==> src/rtl/mem_responder_pkg.sv <==
`default_nettype none
// ============================================================================
// Module   : mem_if_pkg
// Purpose  : Shared definitions for the MEM-stage mreq/mres handshake.
//            Used by both the memory responder and the MEM stage initiator.
// Contents : state_t  - responder state enum
//            WORD_W   - data word width
//            BE_W     - byte-enable width
//            LOAD_WEN - mwen encoding that marks a load
// Revision : 1.0 - initial release
// ============================================================================
package mem_if_pkg;

  localparam int WORD_W = 32;
  localparam int BE_W   = 4;

  // A request with no byte enables set is a load.
  localparam logic [BE_W-1:0] LOAD_WEN = '0;

  typedef enum logic [2:0] {
    IDLE   = 3'd0,
    WAIT   = 3'd1,
    ACCESS = 3'd2,
    READ   = 3'd3,
    DONE   = 3'd4
  } state_t;

endpackage : mem_if_pkg
`default_nettype wire

==> src/rtl/mem_responder_if.sv <==
`default_nettype none
// ============================================================================
// Module   : mem_responder_if
// Purpose  : mreq/mres handshake bundle between the MEM stage (master) and
//            the memory responder (slave).
// Signals  : mreq   - request level, held until mres seen
//            maddr  - byte address
//            mwen   - byte write enables (0 = load)
//            mwdata - store data
//            mres   - response level
//            mrdata - load data, valid while mres high
//            merr   - error qualifier, valid while mres high
// Revision : 1.0 - initial release
// ============================================================================
interface mem_responder_if;
  import mem_if_pkg::*;

  logic              mreq;
  logic [WORD_W-1:0] maddr;
  logic [BE_W-1:0]   mwen;
  logic [WORD_W-1:0] mwdata;
  logic              mres;
  logic [WORD_W-1:0] mrdata;
  logic              merr;

  modport master (
    output mreq, maddr, mwen, mwdata,
    input  mres, mrdata, merr
  );

  modport slave (
    input  mreq, maddr, mwen, mwdata,
    output mres, mrdata, merr
  );

endinterface : mem_responder_if
`default_nettype wire

==> src/rtl/mem_responder_addr_check.sv <==
`default_nettype none
// ============================================================================
// Module   : mem_addr_check
// Purpose  : Combinational alignment and RAM-window check of a byte address.
// Ports    : addr (in, 32)     - byte address
//            err  (out, 1)     - misaligned or outside the RAM window
//            idx  (out, ADDR_W)- word index into the RAM
// Revision : 1.0 - initial release
// ============================================================================
module mem_addr_check
  import mem_if_pkg::*;
#(
  parameter int                ADDR_W    = 8,
  parameter logic [WORD_W-1:0] BASE_ADDR = 32'h0000_0000
) (
  input  logic [WORD_W-1:0] addr,
  output logic              err,
  output logic [ADDR_W-1:0] idx
);

  logic w_misaligned;
  logic w_out_of_window;

  assign w_misaligned = (addr[1:0] != 2'b00);
  assign idx          = addr[ADDR_W+1:2];

  // When the RAM spans the whole address space there are no window bits.
  generate
    if (ADDR_W + 2 < WORD_W) begin : g_window
      assign w_out_of_window = (addr[WORD_W-1:ADDR_W+2] != BASE_ADDR[WORD_W-1:ADDR_W+2]);
    end else begin : g_no_window
      assign w_out_of_window = 1'b0;
    end
  endgenerate

  assign err = w_misaligned | w_out_of_window;

endmodule : mem_addr_check
`default_nettype wire

==> src/rtl/mem_responder.sv <==
`default_nettype none
// ============================================================================
// Module   : mem_responder
// Purpose  : Memory-side responder for the MEM stage mreq/mres handshake.
//            Serves one word request at a time (load or byte-enabled store)
//            against a synchronous RAM with 1-cycle read latency.
// Ports    : clk, reset           - clock, synchronous active-high reset
//            bus (slave modport)  - mreq/maddr/mwen/mwdata in, mres/mrdata/merr out
//            ram_en, ram_we       - RAM enable and byte write enables
//            ram_addr, ram_din    - RAM word address and write data
//            ram_dout             - RAM read data (one cycle after ram_en)
// Revision : 1.0 - initial release
// ============================================================================
module mem_responder
  import mem_if_pkg::*;
#(
  parameter int                ADDR_W      = 8,
  parameter int                WAIT_CYCLES = 0,
  parameter logic [WORD_W-1:0] BASE_ADDR   = 32'h0000_0000
) (
  input  logic              clk,
  input  logic              reset,
  mem_responder_if.slave    bus,
  output logic              ram_en,
  output logic [BE_W-1:0]   ram_we,
  output logic [ADDR_W-1:0] ram_addr,
  output logic [WORD_W-1:0] ram_din,
  input  logic [WORD_W-1:0] ram_dout
);

  localparam logic [3:0] C_WAIT_INIT = (WAIT_CYCLES > 0) ? 4'(WAIT_CYCLES - 1) : 4'd0;

  state_t            r_state,  w_state_nxt;
  logic [3:0]        r_cnt,    w_cnt_nxt;
  logic [ADDR_W-1:0] r_idx,    w_idx_nxt;
  logic [BE_W-1:0]   r_wen,    w_wen_nxt;
  logic [WORD_W-1:0] r_wdata,  w_wdata_nxt;
  logic              r_mres,   w_mres_nxt;
  logic              r_merr,   w_merr_nxt;
  logic [WORD_W-1:0] r_mrdata, w_mrdata_nxt;

  logic              w_err;
  logic [ADDR_W-1:0] w_idx;

  // Only the word index of the address is needed after the check, so that
  // is what gets latched.
  mem_addr_check #(
    .ADDR_W    (ADDR_W),
    .BASE_ADDR (BASE_ADDR)
  ) u_addr_check (
    .addr (bus.maddr),
    .err  (w_err),
    .idx  (w_idx)
  );

  always_comb begin
    w_state_nxt  = r_state;
    w_cnt_nxt    = r_cnt;
    w_idx_nxt    = r_idx;
    w_wen_nxt    = r_wen;
    w_wdata_nxt  = r_wdata;
    w_mres_nxt   = r_mres;
    w_merr_nxt   = r_merr;
    w_mrdata_nxt = r_mrdata;
    ram_en       = 1'b0;
    ram_we       = '0;

    case (r_state)
      IDLE: begin
        if (bus.mreq) begin
          w_idx_nxt   = w_idx;
          w_wen_nxt   = bus.mwen;
          w_wdata_nxt = bus.mwdata;
          if (w_err) begin
            w_state_nxt = DONE;
            w_mres_nxt  = 1'b1;
            w_merr_nxt  = 1'b1;
          end else if (WAIT_CYCLES > 0) begin
            w_state_nxt = WAIT;
            w_cnt_nxt   = C_WAIT_INIT;
          end else begin
            w_state_nxt = ACCESS;
          end
        end
      end

      WAIT: begin
        if (r_cnt == 4'd0) begin
          w_state_nxt = ACCESS;
        end else begin
          w_cnt_nxt = r_cnt - 4'd1;
        end
      end

      ACCESS: begin
        ram_en      = 1'b1;
        ram_we      = r_wen;
        w_state_nxt = READ;
      end

      READ: begin
        // Stores leave the previous load data visible.
        if (r_wen == LOAD_WEN) begin
          w_mrdata_nxt = ram_dout;
        end
        w_mres_nxt  = 1'b1;
        w_merr_nxt  = 1'b0;
        w_state_nxt = DONE;
      end

      DONE: begin
        if (!bus.mreq) begin
          w_mres_nxt  = 1'b0;
          w_merr_nxt  = 1'b0;
          w_state_nxt = IDLE;
        end
      end

      default: begin
        w_state_nxt = IDLE;
      end
    endcase

    // Suppress any RAM write in the reset cycle itself.
    if (reset) begin
      ram_en = 1'b0;
      ram_we = '0;
    end
  end

  always_ff @(posedge clk) begin
    if (reset) begin
      r_state  <= IDLE;
      r_cnt    <= 4'd0;
      r_idx    <= '0;
      r_wen    <= '0;
      r_wdata  <= '0;
      r_mres   <= 1'b0;
      r_merr   <= 1'b0;
      r_mrdata <= '0;
    end else begin
      r_state  <= w_state_nxt;
      r_cnt    <= w_cnt_nxt;
      r_idx    <= w_idx_nxt;
      r_wen    <= w_wen_nxt;
      r_wdata  <= w_wdata_nxt;
      r_mres   <= w_mres_nxt;
      r_merr   <= w_merr_nxt;
      r_mrdata <= w_mrdata_nxt;
    end
  end

  assign ram_addr   = r_idx;
  assign ram_din    = r_wdata;
  assign bus.mres   = r_mres;
  assign bus.merr   = r_merr;
  assign bus.mrdata = r_mrdata;

endmodule : mem_responder
`default_nettype wire
==> src/flat_wrapper.sv <==
// flat-port wrapper written by rule: the top's interface ports become plain ports
module mem_responder_flat import mem_if_pkg::*;
#(
  parameter int                ADDR_W      = 8,
  parameter int                WAIT_CYCLES = 0,
  parameter logic [WORD_W-1:0] BASE_ADDR   = 32'h0000_0000
)
  (clk, reset, ram_en, ram_we, ram_addr, ram_din, ram_dout, bus_mreq, bus_maddr, bus_mwen, bus_mwdata, bus_mres, bus_mrdata, bus_merr);
  mem_responder_if bus_i ();
  input  logic clk;
  input  logic reset;
  output logic ram_en;
  output logic [BE_W-1:0] ram_we;
  output logic [ADDR_W-1:0] ram_addr;
  output logic [WORD_W-1:0] ram_din;
  input  logic [WORD_W-1:0] ram_dout;
  input wire logic [$bits(bus_i.mreq)-1:0] bus_mreq;
  input wire logic [$bits(bus_i.maddr)-1:0] bus_maddr;
  input wire logic [$bits(bus_i.mwen)-1:0] bus_mwen;
  input wire logic [$bits(bus_i.mwdata)-1:0] bus_mwdata;
  output wire logic [$bits(bus_i.mres)-1:0] bus_mres;
  output wire logic [$bits(bus_i.mrdata)-1:0] bus_mrdata;
  output wire logic [$bits(bus_i.merr)-1:0] bus_merr;
  assign bus_i.mreq = bus_mreq;
  assign bus_i.maddr = bus_maddr;
  assign bus_i.mwen = bus_mwen;
  assign bus_i.mwdata = bus_mwdata;
  assign bus_mres = bus_i.mres;
  assign bus_mrdata = bus_i.mrdata;
  assign bus_merr = bus_i.merr;
  mem_responder #(.ADDR_W(ADDR_W), .WAIT_CYCLES(WAIT_CYCLES), .BASE_ADDR(BASE_ADDR)) u_core (.clk(clk), .reset(reset), .bus(bus_i), .ram_en(ram_en), .ram_we(ram_we), .ram_addr(ram_addr), .ram_din(ram_din), .ram_dout(ram_dout));
endmodule
==> config.mk <==
export PLATFORM = ihp-sg13g2
export DESIGN_NAME = mem_responder_flat
export DESIGN_NICKNAME = d
export VERILOG_FILES = /design/src/rtl/mem_responder_pkg.sv /design/src/rtl/mem_responder_if.sv /design/src/rtl/mem_responder_addr_check.sv /design/src/rtl/mem_responder.sv /design/src/flat_wrapper.sv
export SDC_FILE = /design/constraint.sdc
export NUM_CORES = 1
export LEC_CHECK = 0
export ABC_CLOCK_PERIOD_IN_PS = 1300
export BUFFER_PORTS_ARGS = -buffer_cell sg13g2_buf_2
export CAP_MARGIN = 20
export CORE_MARGIN = 20
export CORE_UTILIZATION = 38
export CTS_CLUSTER_DIAMETER = 120
export DETAILED_ROUTE_END_ITERATION = 10
export SETUP_SLACK_MARGIN = 0.3
export SLEW_MARGIN = 10
export SYNTH_ARGS = -nofsm -noshare
export SYNTH_HDL_FRONTEND = slang
export SYNTH_SLANG_ARGS = --single-unit
==> constraint.sdc <==
create_clock -name clk -period 1.3 [get_ports clk]
set_input_delay 0.13 -clock clk [delete_from_list [all_inputs] [get_ports clk]]
set_output_delay 0.13 -clock clk [all_outputs]
set_load 0.05 [all_outputs]
# Yosys cells after proc, flatten, opt, wreduce, memory -nomap -nowiden
# Cells that the tools add are included.
[word_totals]
in_bits = 103
output_inout_bits = 79
regBits = 85
word_cells = 44
[op_classes]
addsub = 1
n_eq_ne = 8
n_reduce_logical = 11
muxes = 14
bitwise_logic = 2
[op_table]
columns = ["operator", "count"]
rows = [
  ["nonzero test 22 bit", 1],
  ["case mux 3 bit (5 select lines)", 1],
  ["two-way mux 3 bit", 4],
  ["logical NOT 4 bit", 2],
  ["two-way mux 4 bit", 2],
  ["== test 3 x 2 -> 1 bit, second input constant", 2],
  ["inequality test 2 bit, second input constant", 3],
  ["case mux 1 bit (3 select lines)", 2],
  ["AND reduction 2 bit", 3],
  ["two-way mux 1 bit", 5],
  ["AND reduction 4 bit", 1],
  ["subtractor 4 x 1 -> 4 bit, second input constant", 1],
  ["== test 3 x 1 -> 1 bit, second input constant", 1],
  ["== test 3 bit, second input constant", 1],
  ["logical NOT 3 bit", 1],
  ["AND reduction 3 bit", 1],
  ["nonzero test 3 bit", 1],
  ["inequality test 2 x 1 -> 1 bit, second input constant", 1],
  ["nonzero test 2 bit", 1],
  ["NOT 1 bit", 1],
  ["OR 1 bit", 1],
]

# Logic depth before layout (Yosys ltp)
# Gate-level depths: netlist of run 1.
[logic_depth]
depth_word = 5
depth_mapped = 7
ltp_nobuf = 5

# By module
# A second synthesis of run 1 with hierarchy kept.
[hier_totals]
cells_unflattened = 419
area_unflattened_um2 = 7820.1
[by_module_without_submodules]
columns = ["mod", "area_per_inst_um2", "instances", "cells_each", "seq_area_each_um2"]
rows = [
  ["mem_responder", 7629.6, 1, 403, 4164.0],
  ["mem_addr_check", 190.5, 1, 16, 0.0],
]

# Least setup slack after synthesis of run 1
# OpenSTA, ideal clock, no wires.
[synth_path]
path_kind = "flip-flop to output port"
start = "register u_core.r_state[1]"
end = "output ram_we[0]"
path_stages_with_launch = 4
t_required_ns = 1.170
slack_ns = 0.288
path_buffers = 0
t_arrival_ns = 0.882
cell_sequence = "dfrbpq_1 nor2b_1 and2_1 and2_1"
[synth_between]
elab_chain_len = 3
[synth_lines]
columns = ["item", "line", "rtl"]
rows = [
  ["start, declared", "mem_responder.sv:33", "state_t r_state, w_state_nxt;"],
  ["start signal, assigned", "mem_responder.sv:142", "r_state <= w_state_nxt;"],
  ["== test 3 x 2 -> 1 bit", "mem_responder.sv:68", "case (r_state)"],
  ["two-way mux 4 bit", "mem_responder.sv:68", ""],
  ["two-way mux 4 bit", "mem_responder.sv:125", "if (reset) begin"],
  ["end, declared", "flat_wrapper.sv:13", "output logic [BE_W-1:0] ram_we;"],
]
# No other way between the ends.

# Worst setup path after layout of run 1
# Ends and elaborated chain as after synthesis.

==> results of run 1 <==
==> registers in the layout, indices dropped and copies added, names as in the netlist <==
name               flops
u_core.bus.merr        1
u_core.bus.mrdata     32
u_core.bus.mres        1
u_core.r_cnt           4
u_core.r_state         3
u_core.r_wen           4
u_core.ram_addr        8
u_core.ram_din        32
==> cells by family (layout without fill, tap and decap cells) <==
family	after synthesis	after routing
other	1	85
buffers and inverters	33	339
and+or+nand+nor	199	199
DFF	85	85
muxes	1	1
AOI/OAI and AO/OA	88	88
==> power by group through the flow <==
stage	clock, mW	combinational [mW]	sequential (mW)
5_1_grt	2.87	0.773	3.69
3_3_place_gp	0	0.567	3.71
3_5_place_dp	0	0.573	3.72
4_1_cts	2.77	0.700	3.69
2_1_floorplan	0	0.252	3.84
6_report	2.70	0.720	3.69
==> timing repair <==
action | in CTS | in global routing
setup buffers | 9 | 8
setup endpoints to repair | 78 | 80
pin swaps | 8 | 21
endpoints found under the hold margin | 62 | 2
hold buffers | 62 | 2
resized for setup | 37 | 30
==> area by class of cell <==
| class | count | area [sq um] | area share |
|---|---|---|---|
| sequential | 85 | 4170 | 0.343 |
| timing repair buffer | 305 | 3430 | 0.282 |
| multi-input combinational | 288 | 3100 | 0.255 |
| clock buffer | 17 | 749 | 0.0616 |
| tie | 85 | 617 | 0.0507 |
| clock inverter | 11 | 59.9 | 0.00493 |
| inverter | 6 | 32.7 | 0.00269 |
==> path summary, 6_finish.rpt <==
check,to,cells after the start
worst max-delay path,ram_we[0],4
worst min-delay path,u_core.ram_addr[0],3
worst max register to register,u_core.ram_din[10],6
worst min register to register,u_core.r_cnt[3],2
==> worst reg2reg max path: cells and delay by family (launching register included) <==
| family | cells | stage delay, ps |
|---|---|---|
| buf+inv | 2 | 290 |
| flops | 1 | 200 |
| simple gates | 3 | 390 |
| compound gates | 1 | 60 |
==> layout by cell type (no fill, tap or decap), drive strengths merged, types with 4 or more instances in the layout <==
| master | n |
|---|---|
| buf | 258 |
| nand2 | 158 |
| tiehi | 85 |
| dfrbpq | 85 |
| a21oi | 81 |
| dlygate4sd3 | 64 |
| inv | 17 |
| nor4 | 9 |
| nor2 | 7 |
| and2 | 6 |
| o21ai | 6 |
| nor3 | 6 |
| nor2b | 4 |
==> per-layer routing <==
metal   up-vias  routed length [um]  GRT usage  share of wire
Metal5        -                   0          0              0
Metal2     1674               11000      0.196           0.57
Metal1     2096                   -          -              -
Metal3       27                8100      0.116           0.42
Metal4        0                 164          0         0.0085
==> metrics by stage <==
step	worst slack, ps	hold slack, ps	utilization
detailed placement	136	287	0.492
global route	152	3.23	0.610
finish	211	11.6	0.610
floorplan	288	229	-
CTS	210	0.600	0.595
global placement	165	287	0.492
==> flow_summary.toml, run 1 <==
[synthesis]
synth-xor-area-share = 0
yosysWarnings = 1
synthMuxAreaShare = 0.00234
netlist_instances = 407
avgSynthCellArea_sq_um = 19.0
synth_compound_area_frac = 0.148
ys_top_cells_by_area = "dfrbpq_1 (54%), a21oi_2 (12%), nand2_2 (10%), nand2_1 (8.0%), buf_16 (4.1%)"
ys.flop_type = "dfrbpq_1"
ys_seq_area_frac = 0.537
yosys.area.top_type_share = 0.537
ys_types = 27
synth_comb_area_leader = "simple AND/OR/NAND/NOR gates"
post_synth_and_or_nand_nor_area_fraction = 0.238
synth_seq_cells = 85
synth_common_cells = "dfrbpq_1 (85), nand2_1 (85), nand2_2 (73)"
netlist_area_sq_um = 7750
synth_top_area_cell = "dfrbpq_1"

[min_path]
hp-start = "bus_maddr[2]"
hold_path.class = "input port to flop"

[die]
start_util = 0.389
dieWidth_um = 183
pin_count = 182
die_area_sq_um = 33400
core_area_sq_um = 19900
die_y_um = 183
core.rowCount = 37
nWellTaps = 0

[worst_setup_path]
cp_common_cell = "and2_2"
arrival_ps = 960
crit_family = "simple AND/OR/NAND/NOR gates"
critPathLaunch = "u_core.r_state[1]"
r2r_start = "u_core.r_state[0]"
start_kind = "flop"
path_class = "flop to output pin"
path_max_fanout = 5
critPathSlowestCell = "dfrbpq_2"
cp_num_buf_inv = 1
worstPathCellList = "nor2b_2 -> and2_2 -> and2_2 -> buf_8"
end_kind = "output pin"
ff2ff_setup_slack_ps = 250
critPathRequiredTime_ps = 1170
cpPeakStageDelay_ps = 210

[route]
viasPerCell = 4.76
dr.pass1.iters = 4
detail_route.iter0.violations = 128
dr_total_vias = 3797
wl_per_cell_um = 24.1
ant_nets = 0
post-route-drc-count = 0
routed_wl_um = 19200

[pwr]
finalPower_mw = 7.11
power_switching_mw = 1.27
leakagePower_nw = 596
swShare = 0.178
power.share.clock = 0.380
powerDensity_nw_per_um2 = 585
power.internal_mw = 5.84
seqPwrFrac = 0.518
combPwrFrac = 0.101
ir_drop_v = 0.0258

[finish]
fillers = 1006
area_delta_synth_final_pct = 56.8
final_cells = 797
antenna-diode-count = 0
fin_area_sq_um = 12200
nNetsFinal = 891
drive_gt1_frac = 0.488

[sta]
worst_pin_slew_ps = 251
fin_tns_setup_ps = 0
fmax_ghz = 0.918
period_needed_ps = 1090
rsz0062_at_grt = "yes"
hold_viol_final = 0
drv_fanout = 1
setup-violations-final = 0
slew_violations = 0
post-route-period-util = 0.838
relSlewSlack = 0.900
fin_skew_ps = 5.17

[clocking]
cts_tree = "done"
clk_pin_slew_ps = 30
root_buffer = "buf_8"
insertion_delay_ps = 290
cts.sinks = 85
cts_buffers = 17
clk_path_buf_depth = 2
htreeDepth = 4

[global_route]
grt.total_usage = 0.0756
grt_overflow = 0
grt_max_degree = 17
grt_pass1_vias = 4150
antenna_found_initial = 0
grt_pass1_wl_um = 28700

[placement]
place_inst = 688
place_area_sq_um = 9800
io_buffers = 181
routabilityCongestion = 0.583
place_hpwl_um = 14500

[status]
violations = "max-fanout violations"
outcome = "finished, violations left"

[run]
drv_cap = 0
(Power assumes the default switching activity.)
==> run 2: changes to the inputs <==
Settings changed: ABC_CLOCK_PERIOD_IN_PS 1300 to 900, PLACE_DENSITY from default to 0.67.
Clock period 1.3 ns to 0.9 ns, I/O delays scaled along.
==> flow_summary.toml, run 2 (synthesized netlist as in run 1, its figures left out) <==
[status]
outcome = "finished, violations left"
violations = "max-fanout violations, negative setup slack"

[placement]
place_area_sq_um = 10400
io_buffers = 181
dp_slack_ps = -108
place_hpwl_um = 14900
routabilityCongestion = 0.562

[route]
viasPerCell = 4.98
dr_total_vias = 4590
routed_wl_um = 25000
detail_route.iter0.violations = 277
post-route-drc-count = 0
ant_nets = 0
dr.pass1.iters = 4
wl_per_cell_um = 27.1

[pwr]
ir_drop_v = 0.0165
powerDensity_nw_per_um2 = 723
finalPower_mw = 10.9
leakagePower_nw = 510

[worst_setup_path]
cpPeakStageDelay_ps = 190
worstPathCellList = "buf_8 -> nor2_2 -> and2_2 -> and2_2 -> buf_8"
start_kind = "flop"
end_kind = "output pin"
path_class = "flop to output pin"
path_max_fanout = 5
reg2reg_depth = 9
arrival_ps = 1000
critPathRequiredTime_ps = 810
critPathSlowestCell = "dfrbpq_2"

[sta]
relSlewSlack = 0.921
fin_ws_ps = -185
period_needed_ps = 1090
hold_viol_final = 0
fin_tns_setup_ps = -10200
fmax_ghz = 0.922
worst_pin_slew_ps = 197
post-route-period-util = 1.21
slew_violations = 0
drv_fanout = 1
rsz0062_at_grt = "yes"
fin_skew_ps = 4.26
setup-violations-final = 88

[die]
die_y_um = 183
core.rowCount = 37
nWellTaps = 0
die_area_sq_um = 33400
pin_count = 182
start_util = 0.389
core_area_sq_um = 19900
dieWidth_um = 183

[finish]
layout_common_cells = "buf_2 (118), buf_1 (116), buf_8 (104)"
fin_area_sq_um = 15100
drive_gt1_frac = 0.573
nNetsFinal = 1015
final_common_cell = "buf_2"
antenna-diode-count = 0
area_delta_synth_final_pct = 94.6

[clocking]
root_buffer = "buf_8"
clk_pin_slew_ps = 30
clk_path_buf_depth = 2
cts_tree = "done"
htreeDepth = 4
cts.sinks = 85
cts_buffers = 17
insertion_delay_ps = 290

[global_route]
grt.total_usage = 0.0951
antenna_found_initial = 0
grt_overflow = 0
grt_pass1_vias = 4645
grt_max_degree = 17
grt_pass1_wl_um = 35200

[min_path]
whs_path_depth = 3
hold_path.class = "input port to flop"

[run]
drv_cap = 0
-- run 2: changes by cell type in the layout (fill, tap and decap cells not counted), sizes merged --
cell,previous run,this run
buf,258,370
dlygate4sd3,64,76
-- run 2: routing by layer --
metal / GRT usage / routed length, um / up-vias
Metal1: - / - / 2349
Metal2: 0.273 / 15100 / 2107
Metal3: 0.120 / 8540 / 134
Metal4: 0.00755 / 1300 / 0
Metal5: 0 / 0 / -
-- run 2: worst paths after layout --
path	startpoint	to	slack (ps)
worst max-delay path	u_core.r_state[2]	ram_we[3]	-190
worst min-delay path	reset	u_core.ram_din[23]	100
worst max register to register	u_core.r_state[2]	u_core.ram_din[2]	-160
worst min register to register	u_core.ram_addr[7]	u_core.ram_addr[7]	320
-- run 2: layout make-up --
type	count	area (sq um)
Tie cell	85	617
Fill cell	730	4850
Timing Repair Buffer	429	6090
Clock buffer	17	749
Sequential cell	85	4310
Clock inverter	11	59.9
Inverter	6	36.3
Multi-Input combinational cell	288	3220
-- run 2: repair_timing --
item	in CTS	in global routing
hold buffers	76	0
setup endpoints to repair	164	164
pin swaps	9	14
resized for setup	290	35
hold endpoints to repair	76	0
setup buffers	59	38
-- run 2: per-stage QoR --
| step | std cells | hold slack (ps) | util |
|---|---|---|---|
| after floorplan | 491 | 189 | - |
| after global placement | 720 | 257 | 0.520 |
| after detailed placement | 720 | 259 | 0.520 |
| after CTS | 883 | 81.6 | 0.728 |
| after global routing | 921 | 83.4 | 0.757 |
| final | 921 | 96.2 | 0.757 |
-- run 2: report_power, final --
| group | switching [mW] | internal [mW] |
|---|---|---|
| Combinational | 0.677 | 0.847 |
| Clock | 1.30 | 2.69 |
| Sequential | 0.0718 | 5.32 |
| Total | 2.05 | 8.86 |
-- run 2: critical path, delay by kind of cell, from the launching register on --
| family | cells | cell delay [ps] |
|---|---|---|
| buf+inv | 2 | 160 |
| flops | 1 | 190 |
| simple gates | 3 | 340 |
==> run 3: changes to the inputs <==
Settings changed: CELL_PAD_IN_SITES_DETAIL_PLACEMENT from default to 1, CELL_PAD_IN_SITES_GLOBAL_PLACEMENT from default to 2, CORE_UTILIZATION 38 to 29, PLACE_DENSITY 0.67 to default, PLACE_DENSITY_LB_ADDON from default to 0.1, SKIP_LAST_GASP from default to 1.
==> flow_summary.toml, run 3 (synthesized netlist as in run 1, its figures left out) <==
[sta]
setup-violations-final = 89
fin_skew_ps = 2.53
rsz0062_at_grt = "yes"
fin_ws_ps = -184
whs_ps = 62.8
slew_violations = 0
hold_viol_final = 0
fmax_ghz = 0.922
drv_fanout = 1
worst_pin_slew_ps = 185
post-route-period-util = 1.20
fin_tns_setup_ps = -11150
period_needed_ps = 1080
relSlewSlack = 0.926

[min_path]
hold_path.class = "input port to flop"

[placement]
dp_slack_ps = -97.6
place_hpwl_um = 16500
routabilityCongestion = 0.571
io_buffers = 181
place_inst = 720

[route]
dr_total_vias = 4119
detail_route.iter0.violations = 103
viasPerCell = 4.63
ant_nets = 0
routed_wl_um = 22200
post-route-drc-count = 0
wl_metal4_um = 75
metal3WireLength_um = 9290
drt-metal2-wl_um = 12900
dr.pass1.iters = 4
wl_per_cell_um = 25.0
routed.top_layer = "Metal4"

[worst_setup_path]
ff2ff_setup_slack_ps = -170
cp_num_buf_inv = 2
path_max_fanout = 5
cp_common_cell = "and2_2"
arrival_ps = 990
path_class = "flop to output pin"
crit_family = "simple AND/OR/NAND/NOR gates"
critPathSlowestCell = "dfrbpq_2"
cpPeakStageDelay_ps = 180
worstPathCellList = "buf_2 -> nor2b_2 -> and2_2 -> and2_2 -> buf_8"
critPathRequiredTime_ps = 810
start_kind = "flop"
end_kind = "output pin"

[finish]
antenna-diode-count = 0
final-seq-area_sq_um = 4310
layout_common_cells = "buf_2 (121), buf_8 (100), tiehi (85)"
drive_gt1_frac = 0.562
nNetsFinal = 979
utilization = 0.565
final_common_cell = "buf_2"
fillers = 1641
area_delta_synth_final_pct = 88.8
final_cells = 889
multi_input_area_sq_um = 3110

[die]
die_y_um = 204
pin_count = 182
dieWidth_um = 204
core_area_sq_um = 25900
core.rowCount = 42
nWellTaps = 0
die_area_sq_um = 41400
start_util = 0.299

[clocking]
cts.sinks = 85
cts_tree = "done"
clk_pin_slew_ps = 30
cts_buffers = 17
root_buffer = "buf_8"
htreeDepth = 4
insertion_delay_ps = 300
clk_path_buf_depth = 2

[pwr]
ir_drop_v = 0.0268
powerDensity_nw_per_um2 = 738
leakagePower_nw = 795

[global_route]
grt_overflow = 0
grt_max_degree = 17
grt_pass1_vias = 4711
grt_pass1_wl_um = 33200
antenna_found_initial = 0
grt.total_usage = 0.0713

[status]
outcome = "finished, violations left"
violations = "max-fanout violations, negative setup slack"

[run]
drv_cap = 0
[run 3: cell count changes in the layout (fill, tap and decap cells not counted), sizes merged]
cell,change
buf,-32
[run 3: cell type report]
cell class                      count  share of cell area
Clock buffer                       21              0.0532
Timing Repair Buffer              393               0.391
Sequential cell                    85               0.294
Clock inverter                     11             0.00409
Inverter                            6             0.00223
Tie cell                           85              0.0422
Multi-Input combinational cell    288               0.213
[run 3: worst paths after layout]
| check | cells after the start | startpoint | to |
|---|---|---|---|
| hold / removal | 3 | reset | u_core.r_wen[2] |
| setup / recovery | 5 | u_core.r_state[1] | ram_we[1] |
| setup reg to reg | 7 | u_core.r_state[1] | u_core.ram_din[15] |
| hold reg to reg | 2 | u_core.r_cnt[3] | u_core.r_cnt[3] |
[run 3: report_power, final]
group / total, mW / internal [mW] / switching (mW)
Combinational: 1.41 / 0.777 / 0.628
Clock: 4.01 / 2.75 / 1.26
Sequential: 5.39 / 5.32 / 0.0702
[run 3: repair_timing]
| item | CTS | global route |
|---|---|---|
| setup buffers | 48 | 13 |
| hold endpoints to repair | 76 | 0 |
| endpoints found under the setup margin | 164 | 164 |
| hold buffers | 76 | 0 |
| gates cloned | 0 | 0 |
| gates resized for setup | 260 | 21 |
| pin swaps | 9 | 13 |
[run 3: stage by stage]
step | area (sq um) | total power, mW
after CTS | 14400 | 10.9
after floorplan | 8400 | 5.91
final | 14600 | 10.8
after global routing | 14600 | 11.2
after global placement | 10400 | 6.30
after detailed placement | 10400 | 6.31
[run 3: worst reg2reg max path, stage delays in order (launching register included)]
cell,delay (ps)
dfrbpq_2,180
buf_2,90
or2_1,130
nor3_2,190
buf_8,160
buf_16,90
nand2_2,60
a21oi_2,60
[run 3: layer usage]
metal | global-route usage | vias up
Metal5 | 0 | -
Metal4 | 0 | 0
Metal3 | 0.109 | 18
Metal2 | 0.184 | 1830
Metal1 | - | 2271
